### src/rtl/cpu_pkg.sv
// Shared encodings for the execute stage: ALU control, funct codes,
// control-vector bit positions and the multiplier state type.
package cpu_pkg;

    localparam logic [1:0] ALU_ADD   = 2'b00;
    localparam logic [1:0] ALU_SUB   = 2'b01;
    localparam logic [1:0] ALU_RTYPE = 2'b10;
    localparam logic [1:0] ALU_ORI   = 2'b11;

    localparam logic [5:0] FN_ADD   = 6'h20;
    localparam logic [5:0] FN_ADDU  = 6'h21;
    localparam logic [5:0] FN_SUB   = 6'h22;
    localparam logic [5:0] FN_SUBU  = 6'h23;
    localparam logic [5:0] FN_AND   = 6'h24;
    localparam logic [5:0] FN_OR    = 6'h25;
    localparam logic [5:0] FN_XOR   = 6'h26;
    localparam logic [5:0] FN_NOR   = 6'h27;
    localparam logic [5:0] FN_SLT   = 6'h2A;
    localparam logic [5:0] FN_SLTU  = 6'h2B;
    localparam logic [5:0] FN_MFHI  = 6'h10;
    localparam logic [5:0] FN_MFLO  = 6'h12;
    localparam logic [5:0] FN_MULT  = 6'h18;
    localparam logic [5:0] FN_MULTU = 6'h19;

    // Positions inside the [0:8] control vector
    localparam int CB_ALUSRC = 1;
    localparam int CB_BRANCH = 2;

    typedef enum logic [1:0] {
        ST_IDLE = 2'b00,
        ST_BUSY = 2'b01,
        ST_DONE = 2'b10
    } mult_state_e;

    // Magnitude of a two's-complement word; 0x80000000 maps to itself,
    // which is the correct unsigned magnitude 2^31.
    function automatic logic [31:0] abs32(input logic [31:0] v);
        return v[31] ? (32'd0 - v) : v;
    endfunction

endpackage

### src/rtl/mult_unit.sv
// Iterative 32-step shift-add multiplier with HI/LO result registers.
// Signed operation multiplies magnitudes and negates the 64-bit product
// at the end when the operand signs differ.
module mult_unit
    import cpu_pkg::*;
(
    input  logic        clock,
    input  logic        reset,
    input  logic        start,
    input  logic        signed_op,
    input  logic [31:0] a,
    input  logic [31:0] b,
    output logic        busy,
    output logic [31:0] hi,
    output logic [31:0] lo
);

    mult_state_e state_q, state_d;
    logic [4:0]  count_q, count_d;
    logic [63:0] acc_q, acc_d;
    logic [31:0] a_q, a_d;
    logic [31:0] b_q, b_d;
    logic        neg_q, neg_d;
    logic [31:0] hi_q, hi_d;
    logic [31:0] lo_q, lo_d;

    logic [63:0] partial_s;
    logic [63:0] acc_step_s;
    logic [63:0] product_s;

    // Next-state, datapath step and busy (stall) generation
    always_comb begin
        state_d    = state_q;
        count_d    = count_q;
        acc_d      = acc_q;
        a_d        = a_q;
        b_d        = b_q;
        neg_d      = neg_q;
        hi_d       = hi_q;
        lo_d       = lo_q;
        busy       = 1'b0;
        partial_s  = b_q[count_q] ? ({32'd0, a_q} << count_q) : 64'd0;
        acc_step_s = acc_q + partial_s;
        product_s  = neg_q ? (64'd0 - acc_step_s) : acc_step_s;
        case (state_q)
            ST_IDLE: begin
                if (start) begin
                    busy    = 1'b1;
                    a_d     = signed_op ? abs32(a) : a;
                    b_d     = signed_op ? abs32(b) : b;
                    neg_d   = signed_op & (a[31] ^ b[31]);
                    acc_d   = 64'd0;
                    count_d = 5'd0;
                    state_d = ST_BUSY;
                end else begin
                    state_d = ST_IDLE;
                end
            end
            ST_BUSY: begin
                busy    = 1'b1;
                acc_d   = acc_step_s;
                count_d = count_q + 5'd1;
                if (count_q == 5'd31) begin
                    hi_d    = product_s[63:32];
                    lo_d    = product_s[31:0];
                    state_d = ST_DONE;
                end else begin
                    state_d = ST_BUSY;
                end
            end
            ST_DONE: begin
                // The held multiply leaves EX now; a start seen here is ignored
                state_d = ST_IDLE;
            end
            default: begin
                state_d = ST_IDLE;
            end
        endcase
    end

    // State, operand, accumulator and HI/LO registers with synchronous reset
    always_ff @(posedge clock) begin
        if (reset) begin
            state_q <= ST_IDLE;
            count_q <= 5'd0;
            acc_q   <= 64'd0;
            a_q     <= 32'd0;
            b_q     <= 32'd0;
            neg_q   <= 1'b0;
            hi_q    <= 32'd0;
            lo_q    <= 32'd0;
        end else begin
            state_q <= state_d;
            count_q <= count_d;
            acc_q   <= acc_d;
            a_q     <= a_d;
            b_q     <= b_d;
            neg_q   <= neg_d;
            hi_q    <= hi_d;
            lo_q    <= lo_d;
        end
    end

    assign hi = hi_q;
    assign lo = lo_q;

endmodule

### src/rtl/ex_stage.sv
// Execute stage: ALU, branch target, pass-throughs, and the multiplier
// stall that freezes the front of the pipeline and bubbles EX/MEM.
module ex_stage
    import cpu_pkg::*;
(
    input  logic        clock,
    input  logic        reset,
    input  logic [31:0] inR1,
    input  logic [31:0] inR2,
    input  logic [31:0] inAddress,
    input  logic [1:0]  inAluCtrl,
    input  logic [0:8]  inControlBits,
    input  logic [4:0]  inWriteRegister,
    input  logic [31:0] inPc,
    output logic [31:0] outAluResult,
    output logic        outZero,
    output logic [31:0] outBranchTarget,
    output logic [31:0] outR2,
    output logic [0:8]  outControlBits,
    output logic [4:0]  outWriteRegister,
    output logic        stall
);

    logic [5:0]  funct_s;
    logic [31:0] opb_s;
    logic [31:0] alu_res_s;
    logic        mul_start_s;
    logic        mul_signed_s;
    logic        mul_busy_s;
    logic [31:0] hi_s;
    logic [31:0] lo_s;

    assign funct_s = inAddress[5:0];

    // Operand B select and ALU / HI / LO result mux
    always_comb begin
        opb_s     = inControlBits[CB_ALUSRC] ? inAddress : inR2;
        alu_res_s = 32'd0;
        case (inAluCtrl)
            ALU_ADD: alu_res_s = inR1 + opb_s;
            ALU_SUB: alu_res_s = inR1 - opb_s;
            ALU_ORI: alu_res_s = inR1 | {16'd0, inAddress[15:0]};
            ALU_RTYPE: begin
                case (funct_s)
                    FN_ADD, FN_ADDU: alu_res_s = inR1 + opb_s;
                    FN_SUB, FN_SUBU: alu_res_s = inR1 - opb_s;
                    FN_AND:  alu_res_s = inR1 & opb_s;
                    FN_OR:   alu_res_s = inR1 | opb_s;
                    FN_XOR:  alu_res_s = inR1 ^ opb_s;
                    FN_NOR:  alu_res_s = ~(inR1 | opb_s);
                    FN_SLT:  alu_res_s = ($signed(inR1) < $signed(opb_s)) ? 32'd1 : 32'd0;
                    FN_SLTU: alu_res_s = (inR1 < opb_s) ? 32'd1 : 32'd0;
                    FN_MFHI: alu_res_s = hi_s;
                    FN_MFLO: alu_res_s = lo_s;
                    default: alu_res_s = 32'd0;
                endcase
            end
            default: alu_res_s = 32'd0;
        endcase
    end

    // Multiply start decode; MULT and MULTU only, both yield ALU result 0
    always_comb begin
        mul_start_s  = 1'b0;
        mul_signed_s = 1'b0;
        if (inAluCtrl == ALU_RTYPE) begin
            if (funct_s == FN_MULT) begin
                mul_start_s  = 1'b1;
                mul_signed_s = 1'b1;
            end else if (funct_s == FN_MULTU) begin
                mul_start_s  = 1'b1;
            end else begin
                mul_start_s  = 1'b0;
            end
        end else begin
            mul_start_s = 1'b0;
        end
    end

    mult_unit u_mult (
        .clock     (clock),
        .reset     (reset),
        .start     (mul_start_s),
        .signed_op (mul_signed_s),
        .a         (inR1),
        .b         (inR2),
        .busy      (mul_busy_s),
        .hi        (hi_s),
        .lo        (lo_s)
    );

    // Stage outputs; control is squashed to a bubble while stalling
    always_comb begin
        outAluResult     = alu_res_s;
        outZero          = (alu_res_s == 32'd0);
        outBranchTarget  = inPc + {inAddress[29:0], 2'b00};
        outR2            = inR2;
        outWriteRegister = inWriteRegister;
        stall            = mul_busy_s;
        if (mul_busy_s) begin
            outControlBits = 9'd0;
        end else begin
            outControlBits = inControlBits;
        end
    end

endmodule

### config.mk
export PLATFORM = ihp-sg13g2
export DESIGN_NAME = ex_stage
export DESIGN_NICKNAME = d
export VERILOG_FILES = /design/src/rtl/cpu_pkg.sv /design/src/rtl/mult_unit.sv /design/src/rtl/ex_stage.sv
export SDC_FILE = /design/constraint.sdc
export NUM_CORES = 1
export LEC_CHECK = 0
export BUFFER_PORTS_ARGS = -buffer_cell sg13g2_buf_2
export CAP_MARGIN = 0
export CORE_UTILIZATION = 64
export CTS_CLUSTER_SIZE = 7
export DETAILED_ROUTE_END_ITERATION = 10
export HOLD_SLACK_MARGIN = 0.03
export PLACE_DENSITY = 0.81
export SYNTH_ARGS = -nofsm -noshare
export SYNTH_HDL_FRONTEND = slang
export SYNTH_HIERARCHICAL = 1
export SYNTH_SLANG_ARGS = --single-unit
### constraint.sdc
create_clock -name clock -period 6.7 [get_ports clock]
set_input_delay 1.675 -clock clock [delete_from_list [all_inputs] [get_ports clock]]
set_output_delay 1.675 -clock clock [all_outputs]
set_load 0.01 [all_outputs]
Yosys cells after proc, flatten, opt, wreduce, memory -nomap -nowiden
Index checks and enable logic that the tools add are counted.
{ "word_totals": {"ff_bits": 200, "inputBits": 146, "out_inout_bits": 112, "wordCells": 84} }
{ "op_classes": {"n_addsub": 8, "shifts": 1, "bitwise": 7, "n_mux": 28, "n_reduce_logical": 9, "order_cmp": 3, "eq_ne": 20} }
{ "op_table": {"columns": ["operator", "count"], "rows": [
  ["$pmux W32 S10", 1],
  ["$mux W64", 3],
  ["$mux W32", 5],
  ["$pmux W32 S4", 1],
  ["$pmux W64 S2", 1],
  ["$add A32 B32 Y32", 2],
  ["$add A64 B64 Y64", 1],
  ["$lt A32 B32 Y1", 2],
  ["$shl A32 B5 Y64", 1],
  ["$sub A1 B32 Y32 const A", 2],
  ["$sub A1 B64 Y64 const A", 1],
  ["$eq A6 B6 Y1 const B", 10],
  ["$and A32 B32 Y32", 1],
  ["$logic_not A32 Y1", 1],
  ["$not A32 Y32", 1],
  ["$or A32 B16 Y32", 1],
  ["$or A32 B32 Y32", 1],
  ["$sub A32 B32 Y32", 1],
  ["$xor A32 B32 Y32", 1],
  ["$eq A6 B5 Y1 const B", 4],
  ["$mux W1", 10],
  ["$pmux W5 S2", 1],
  ["$mux W9", 1],
  ["$lt A5 B6 Y1 const B", 1],
  ["other kinds (16)", 22]
]} }

Depth between registers and ports, before layout
Gate-level depths: netlist of run 1.
{ "depth": {"depth_word": 7, "ltp_mapped": 35, "ltp_nobuf": 23} }

By module
Netlist of run 1, hierarchy kept.
{ "modules_own_cells": {"columns": ["module", "cells_each", "area_each_um2", "seq_area_each_um2", "n_inst"], "rows": [
  ["mult_unit", 2918, 37508.1, 9797.8, 1],
  ["ex_stage", 1462, 14660.5, 0.0, 1]
]} }

Worst setup path before layout of run 1
Ideal clock, no wire load.
{ "synth_path": {"path_kind": "input port to output port", "from": "in inControlBits[1] (netlist bit)", "to": "out outZero", "path_stages": 19, "path_slack_ps": 775, "path_buffers": 3, "t_arrival_ps": 4250, "required_ps": 5025, "cell_sequence": "buf_16 mux2_2 buf_4 a21o_1 a221oi_1 or4_1 a221oi_1 buf_1 o21ai_1 and4_1 nor4_1 or3_1 a221oi_1 nand3b_1 a221oi_1 nor3_2 or3_2 nand4_1 nor4_2"} }
{ "synth_via": {"elab_chain_len": 6, "elab_cells_between_ends": 14, "cone_classes": "add/sub (2); order compare (2); mux (5); bitwise (4); reduce/logical (1)"} }
{ "synth_lines": {"columns": ["element", "line_no", "source"], "rows": [
  ["from (decl)", "ex_stage.sv:12", "input logic [0:8] inControlBits,"],
  ["$mux W32 (*)", "ex_stage.sv:37", "opb_s = inControlBits[CB_ALUSRC] ? inAddress : inR2;"],
  ["branches (longest 3 deep; another with $sub A32 B32 Y32)", null, null],
  ["$pmux W32 S4 (*)", "ex_stage.sv:39", "case (inAluCtrl)"],
  ["via outAluResult[30]", "ex_stage.sv:15", "output logic [31:0] outAluResult,"],
  ["$logic_not A32 Y1 (*)", "ex_stage.sv:95", "outZero = (alu_res_s == 32'd0);"],
  ["to (decl)", "ex_stage.sv:16", "output logic outZero,"]
]} }
Mark *: on every way through the listed nets, which the timed path passes.

Worst setup path after layout of run 1
{ "layout_path": {"from": "in inControlBits[1] (netlist bit)", "to": "out outZero"} }
{ "layout_via": {"elab_chain_len": 6, "elab_cells_between_ends": 14, "cone_classes": "add/sub (2); order compare (2); mux (5); bitwise (4); reduce/logical (1)"} }
{ "layout_lines": {"columns": ["element", "line_no", "source"], "rows": [
  ["$mux W32 (*)", "ex_stage.sv:37", null],
  ["$lt A32 B32 Y1 (tied with other cells)", "ex_stage.sv:52", "FN_SLTU: alu_res_s = (inR1 < opb_s) ? 32'd1 : 32'd0;"],
  ["$mux W1 (tied with other cells)", "ex_stage.sv:52", null],
  ["$pmux W32 S10", "ex_stage.sv:44", "case (funct_s)"],
  ["$pmux W32 S4 (*)", "ex_stage.sv:39", null],
  ["$logic_not A32 Y1 (*)", "ex_stage.sv:95", null]
]} }
Every way passes the cells marked *; elsewhere a longest branch is shown, timed or not.

==> flow_summary.ini, run 1 <==
[global_routing]
grt_pass1_wl_um = 210000
gr-total-overflow = 0
grt_pass1_vias = 30060
grt_usage = 0.173
grt_max_degree = 17
antenna_found_initial = 0

[layout]
drive_gt1_frac = 0.0785
antenna_cells = 0
layout.nets = 4804
utilization = 0.684
area_growth_pct = 6.02

[synth]
ys_top_cells_by_area = dfrbpq_1 19%, xnor2_1 7.6%, nor2_1 7.1%
synth_top_area_frac = 0.188
yosys.cell_count.top_type = nor2_1
avgSynthCellArea_sq_um = 11.9
netlist_area_sq_um = 52200
yosys_register_bits = 200
synth_ff_type = dfrbpq_1
yosysSeqAreaShare = 0.188
synth_common_cells = 511 x nor2_1, 489 x nand2_1, 413 x buf_1
synthCells = 4380
yosysWarnings = 4
yosysTopAreaCell = dfrbpq_1
synth_cell_type_count = 44

[sta]
finalMaxSlewViolations = 0
worst_slack_ns = 0.202
min_period_over_period = 0.970
whs_ns = 0.295
period_minus_slack_ns = 6.50
drv_fanout = 1
hold_violations = 0
skew_ns = 0.0142
tns_ns = 0
setup_violations = 0
max_slew.worst_pin.slew_ns = 0.819
fmax_ghz = 0.154
max_slew_margin = 0.673

[floorplan]
start_util = 0.645
io_pins = 258
chipHeight_um = 321
tap_cells = 0
die_w_um = 321
rows = 75
die_area_sq_um = 103000
design.core.area_sq_um = 80800

[critical_path]
critPathRequiredTime_ns = 5.03
cp_cell_sequence = buf_2 > buf_2 > buf_8 > buf_2 > mux2_1 > nor3_1 > o21ai_1 > o21ai_1 > a221oi_1 > o21ai_1 > buf_2 > and4_1 > nor4_1 > or3_1 > a221oi_1 > nand3b_1 > a221oi_1 > nor3_2 > or3_2 > nand4_1 > nor4_2 > buf_2
cp_max_fo = 8
worst_path_largest_cell_delay_ns = 0.22
slowest_stage = mux2_1
r2r_setup_slack_ns = 0.46
critPathKind = in2out
cp-start-kind = input pin
worstPathArrival_ns = 4.82
cpMostUsedCell = buf_2
setup.worst_path.end_class = output pin

[clocking]
cts_buffer_depth = 3
clk_latency_ns = 0.31
cts_buffers = 49
cts_tree = built
h-tree-depth = 5
path_clk_slew_ns = 0.02
ctsHoldBuffers = 0
clock_sinks = 200
root_buffer = buf_16

[run_status]
violations = fanout limit
outcome = finished with violations

[drt]
via_per_inst = 6.99
drtAntennaViolNets = 0
route.detailed.drc = 0
drt_pre_antenna_iters = 5
drt_iter0_drc = 3140
wirelength_um = 140000
vias = 32608
wire_per_inst_um = 30.1

[power]
ir_drop_mv = 2.52
powerDensity_nw_per_um2 = 68.8
leakage_nw = 1850
p_total_mw = 3.81

[placement]
numPortBuffers = 243
gp_congestion = 0.665
pre_cts_ws_ns = 0.151
dp_hpwl_um = 116000

[run]
cap_violations = 0

[min_path]
hold_class = reg2reg
## cell type report
cell class	count	area, sq um
Multi-Input combinational cell	3457	36100
Fill cell	4255	25500
Sequential cell	200	9800
Timing Repair Buffer	600	4830
Clock buffer	49	2220
Tie cell	200	1450
Inverter	150	824
Clock inverter	8	43.5
## per-layer routing
layer	up-vias	global-route usage	routed length, um
Metal3	2043	0.274	61400
Metal1	15528	-	-
Metal2	14954	0.409	61500
Metal5	-	0.000570	765
Metal4	83	0.0247	16600
## layout by cell type, fill, tap and decap left out, drive strengths merged, types with 132 or more instances in the layout
cell type / n
inv: 158
buf: 649
dfrbpq: 200
nand2: 492
o21ai: 395
nor2: 519
tiehi: 200
a22oi: 166
a21oi: 292
a221oi: 132
xnor2: 272
## sequential cells by signal (all words and copies together), names as in the netlist
name	flops
u_mult/a_q	32
u_mult/acc_q	64
u_mult/b_q	32
u_mult/count_q	5
u_mult/hi	32
u_mult/lo	32
u_mult/neg_q	1
u_mult/state_q	2
## per-stage QoR
step	area, sq um	instances
after detailed placement	52900	4590
final	55300	4664
after floorplan	53600	4579
after global routing	55300	4664
after CTS	55100	4647
after global placement	52900	4590
## cells by family after synthesis
logic type             count (synthesis)  synth area share
AO/OA/AOI/OAI                       1070             0.212
XOR/XNOR                             370             0.103
buffers and inverters                722             0.120
flip-flops                           200             0.188
multiplexers                         157            0.0696
other                                  1          0.000139
AND/OR/NAND/NOR                     1860             0.307
## power breakdown
group | switching (mW) | total (mW) | internal, mW
clock network | 0.456 | 1.52 | 1.06
logic | 0.408 | 0.662 | 0.254
registers | 0.00214 | 1.62 | 1.62
## what timing repair did
item,CTS,global route
setup buffers,0,17
gates resized for setup,0,9
hold endpoints to repair,0,0
setup endpoints to repair,0,3
## final timing paths
| path | start | to | cells past startpoint |
|---|---|---|---|
| min reg2reg | u_mult/hi[21] | u_mult/hi[21] | 2 |
| max reg2reg | u_mult/count_q[1] | u_mult/hi[31] | 28 |
| min | u_mult/hi[21] | u_mult/hi[21] | 2 |
| max | inControlBits[1] | outZero | 22 |
## worst max-delay path, delay by kind of cell
kind | cells | cell delay [ns]
multiplexers | 1 | 0.22
AND/OR/NAND/NOR | 9 | 1.39
AO/OA/AOI/OAI | 6 | 0.78
buffers and inverters | 6 | 0.75
Note: power is estimated with default switching activity, not from simulation.
==> inputs of run 2 (changes only) <==
- CORE_UTILIZATION: 64 -> 58
- PLACE_DENSITY: 0.81 -> 0.77
- clock period: 6.7 -> 5.5 ns (I/O delays scaled with it)
==> flow_summary.ini, run 2 (synthesis gave the netlist of run 1 again) <==
[critical_path]
worstPathArrival_ns = 4.35
setup.worst_path.end_class = output pin
critPathRequiredTime_ns = 4.12
worstRegToRegCells = 26
critPathKind = in2out
cp_max_fo = 8
r2r_setup_slack_ns = 0.27
cp-start-kind = input pin

[clocking]
h-tree-depth = 5
ctsHoldBuffers = 0
path_clk_slew_ns = 0.02
cts_buffers = 49
clk_latency_ns = 0.31
root_buffer = buf_16
cts_buffer_depth = 3
clock_sinks = 200
cts_tree = built

[sta]
tns_ns = -0.720
max_slew_margin = 0.684
max_slew.worst_pin.slew_ns = 0.792
whs_ns = 0.298
worst_slack_ns = -0.226
setup_violations = 5
drv_fanout = 1
period_minus_slack_ns = 5.73
min_period_over_period = 1.04
finalMaxSlewViolations = 0
fmax_ghz = 0.175
rsz0062_at_grt = yes
hold_violations = 0
skew_ns = 0.0153

[drt]
drt_pre_antenna_iters = 5
wl_metal4_um = 17100
dr_wl_metal3_um = 65400
wirelength_um = 148000
wire_per_inst_um = 29.4
drtAntennaViolNets = 0
via_per_inst = 6.76
route.detailed.drc = 0
drt_iter0_drc = 3342
vias = 34019
drt-metal2-wl_um = 64700

[global_routing]
grt_pass1_vias = 31536
grt_max_degree = 17
gr-total-overflow = 0
grt_pass1_wl_um = 219000
antenna_found_initial = 0
grt_usage = 0.166

[floorplan]
die_area_sq_um = 112000
rows = 78
design.core.area_sq_um = 88300
die_w_um = 335
tap_cells = 0
chipHeight_um = 335
io_pins = 258
start_util = 0.591

[layout]
antenna_cells = 0
multi_input_area_sq_um = 36300
largest_reg_flops = 64
area_growth_pct = 12.0
num-fill-cells = 4762
layout_commonest_cell = buf_1
layout.nets = 5171
utilization = 0.662
drive_gt1_frac = 0.0885
seq_area_sq_um = 9800
final_cell_mix = 657 x buf_1, 507 x nor2_1, 487 x nand2_1
regMostFlops = u_mult/acc_q

[min_path]
holdPathStages = 2
hold_class = reg2reg

[power]
leakage_nw = 2140
ir_drop_mv = 2.29
p_total_mw = 4.75
powerDensity_nw_per_um2 = 81.4

[placement]
gp_congestion = 0.673
numPortBuffers = 243
pre_cts_ws_ns = -0.228
dp_hpwl_um = 121000

[run]
cap_violations = 0

[run_status]
outcome = finished with violations
violations = fanout limit, setup timing
==> run 2: cell types whose count changed in the layout (fill, tap and decap cells not counted), moves of 6 or more <==
cell	change
buf_8	+6
nor4_1	-9
buf_1	+311
nor4_2	+9
buf_2	+43
==> run 2: timing repair <==
item / 4_1_cts / 5_1_grt
pin swaps: 26 / 41
endpoints found under the setup margin: 5 / 21
setup buffers: 51 / 33
resized for setup: 16 / 30
gates cloned: 0 / 0
==> run 2: layer usage <==
layer / up-vias / share of wire / track usage
Metal1: 16256 / - / -
Metal2: 15603 / 0.44 / 0.390
Metal4: 80 / 0.12 / 0.0202
Metal3: 2080 / 0.44 / 0.265
Metal5: - / 0.0026 / 0
==> run 2: metrics by stage <==
step	instances	cell area (sq um)
finish	5031	58400
global placement	4901	55300
detailed placement	4901	55300
CTS	5009	58100
global route	5031	58400
floorplan	4579	53600
==> run 2: worst paths after layout <==
kind | from | to
max | inControlBits[1] | outZero
min | u_mult/lo[27] | u_mult/lo[27]
max reg2reg | u_mult/count_q[1] | u_mult/hi[31]
min reg2reg | u_mult/lo[27] | u_mult/lo[27]
==> run 2: power breakdown <==
group | total (mW) | internal, mW | switching, mW
logic | 0.917 | 0.380 | 0.536
registers | 1.98 | 1.98 | 0.00269
clock network | 1.86 | 1.30 | 0.561
total | 4.75 | 3.65 | 1.10
==> run 2: area by class of cell <==
class | instances | area share
repair buffers | 967 | 0.133
flip-flops and latches | 200 | 0.168
clock buffers | 49 | 0.0380
multi-input cells | 3457 | 0.621
inverters | 150 | 0.0141
tie cells | 200 | 0.0248
clock inverters | 8 | 0.000745
==> run 2: critical path, cell delays in order <==
cell and delay (ns):
buf_16 0.06, buf_16 0.07, buf_8 0.07, buf_4 0.11, mux2_2 0.20, buf_2 0.09
nor3_1 0.15, a21oi_2 0.07, buf_1 0.09, o21ai_1 0.10, a221oi_1 0.15, o21ai_1 0.13
and2_1 0.14, a22oi_1 0.09, buf_1 0.09, or3_1 0.17, a221oi_1 0.13, nand3b_1 0.14
a21o_1 0.15, mux2_1 0.18, nor4_1 0.17, nand4_1 0.18, nor4_2 0.12, buf_2 0.12
==> inputs of run 3 (changes only) <==
- RECOVER_POWER: not set -> 50
==> flow_summary.ini, run 3 (synthesis gave the netlist of run 1 again) <==
[drt]
route.detailed.drc = 0
wl_metal4_um = 16900
dr_wl_metal3_um = 65500
drt_pre_antenna_iters = 5
drtAntennaViolNets = 0
wire_per_inst_um = 29.3
drt-metal2-wl_um = 64900
drt_iter0_drc = 3110
wirelength_um = 148000
via_per_inst = 6.80
vias = 34201

[layout]
final_cell_mix = 701 x buf_1, 508 x nor2_1, 487 x nand2_1
antenna_cells = 0
layout.nets = 5171
layout_commonest_cell = buf_1
drive_gt1_frac = 0.0785
largest_reg_flops = 64
regMostFlops = u_mult/acc_q
area_growth_pct = 11.7

[placement]
gp_congestion = 0.673
pre_cts_ws_ns = -0.228
numPortBuffers = 243
dp_hpwl_um = 121000

[run]
cap_violations = 0

[clocking]
cts_tree = built
path_clk_slew_ns = 0.02
root_buffer = buf_16
h-tree-depth = 5
clk_latency_ns = 0.31
clock_sinks = 200
cts_buffer_depth = 3
cts_buffers = 49
ctsHoldBuffers = 0

[critical_path]
cp_max_fo = 8
cp-start-kind = input pin
worst_path_largest_cell_delay_ns = 0.20
setup.worst_path.end_class = output pin
slowest_stage = mux2_2
worstRegToRegCells = 29
worstPathArrival_ns = 4.35
critPathKind = in2out
critPathRequiredTime_ns = 4.12

[floorplan]
die_area_sq_um = 112000
rows = 78
chipHeight_um = 335
io_pins = 258
die_w_um = 335
tap_cells = 0
design.core.area_sq_um = 88300
start_util = 0.591

[sta]
worst_slack_ns = -0.224
rsz0062_at_grt = yes
drv_fanout = 1
period_minus_slack_ns = 5.72
setup_violations = 5
min_period_over_period = 1.04
fmax_ghz = 0.175
max_slew.worst_pin.slew_ns = 0.840
hold_violations = 0
max_slew_margin = 0.665
skew_ns = 0.0146
finalMaxSlewViolations = 0
whs_ns = 0.297

[global_routing]
antenna_found_initial = 0
grt_pass1_vias = 31536
grt_pass1_wl_um = 219000
gr-total-overflow = 0
grt_usage = 0.166
grt_max_degree = 17

[min_path]
holdPathStages = 2
hold_class = reg2reg

[power]
ir_drop_mv = 2.29
powerDensity_nw_per_um2 = 81.5
p_total_mw = 4.75
leakage_nw = 2140

[run_status]
outcome = finished with violations
violations = fanout limit, setup timing
run 3: cell types whose count changed in the layout (fill, tap and decap cells not counted):
cell | previous run | this run
buf_1 | 657 | 701
buf_2 | 296 | 253
nor3_1 | 119 | 121
nor3_2 | 10 | 8
a21oi_1 | 280 | 281
a21oi_2 | 12 | 11
buf_8 | 7 | 6
inv_1 | 154 | 155
inv_2 | 4 | 3
nor2_1 | 507 | 508
nor2_2 | 12 | 11
nor4_1 | 44 | 45
nor4_2 | 17 | 16
run 3: per-layer routing:
layer / track usage / vias to the layer above / part of all wire
Metal1: - / 16261 / -
Metal2: 0.390 / 15751 / 0.44
Metal3: 0.265 / 2124 / 0.44
Metal4: 0.0202 / 65 / 0.11
Metal5: 0 / - / 0.0022
run 3: layout make-up:
cell class                 instances  area, sq um
inverter                         150          822
tie                              200         1450
multi-input combinational       3457        36300
timing repair buffer             967         7690
clock inverter                     8         43.5
sequential                       200         9800
clock buffer                      49         2220
fill                            4803        30000
run 3: critical path: cells and delay by family:
family	cells	cell delay, ns
AND/OR/NAND/NOR	7	1.09
AO/OA/AOI/OAI	8	0.87
multiplexers	1	0.20
buffers and inverters	9	0.80
run 3: timing repair:
action	CTS	global route
setup buffers	51	33
pin swaps	26	41
setup endpoints to repair	5	21
gates resized for setup	16	30
run 3: per-stage QoR:
step                utilization  setup TNS, ns  instance area, sq um  cells
finish                    0.660         -0.740                 58300   5031
floorplan                     -              0                 53600   4579
global route              0.660          -2.64                 58300   5031
CTS                       0.657         -0.132                 58100   5009
global placement          0.626         -0.172                 55300   4901
detailed placement        0.626         -0.399                 55300   4901
run 3: path summary, 6_finish.rpt:
| kind | startpoint | to | slack [ns] |
|---|---|---|---|
| max | inControlBits[1] | outZero | -0.22 |
| min | u_mult/lo[27] | u_mult/lo[27] | 0.30 |
| max reg2reg | u_mult/count_q[1] | u_mult/hi[30] | 0.03 |
| min reg2reg | u_mult/lo[27] | u_mult/lo[27] | 0.30 |
run 3: power breakdown:
group	internal [mW]	switching [mW]	total, mW
clock network	1.30	0.559	1.86
registers	1.98	0.00272	1.98
logic	0.376	0.537	0.914
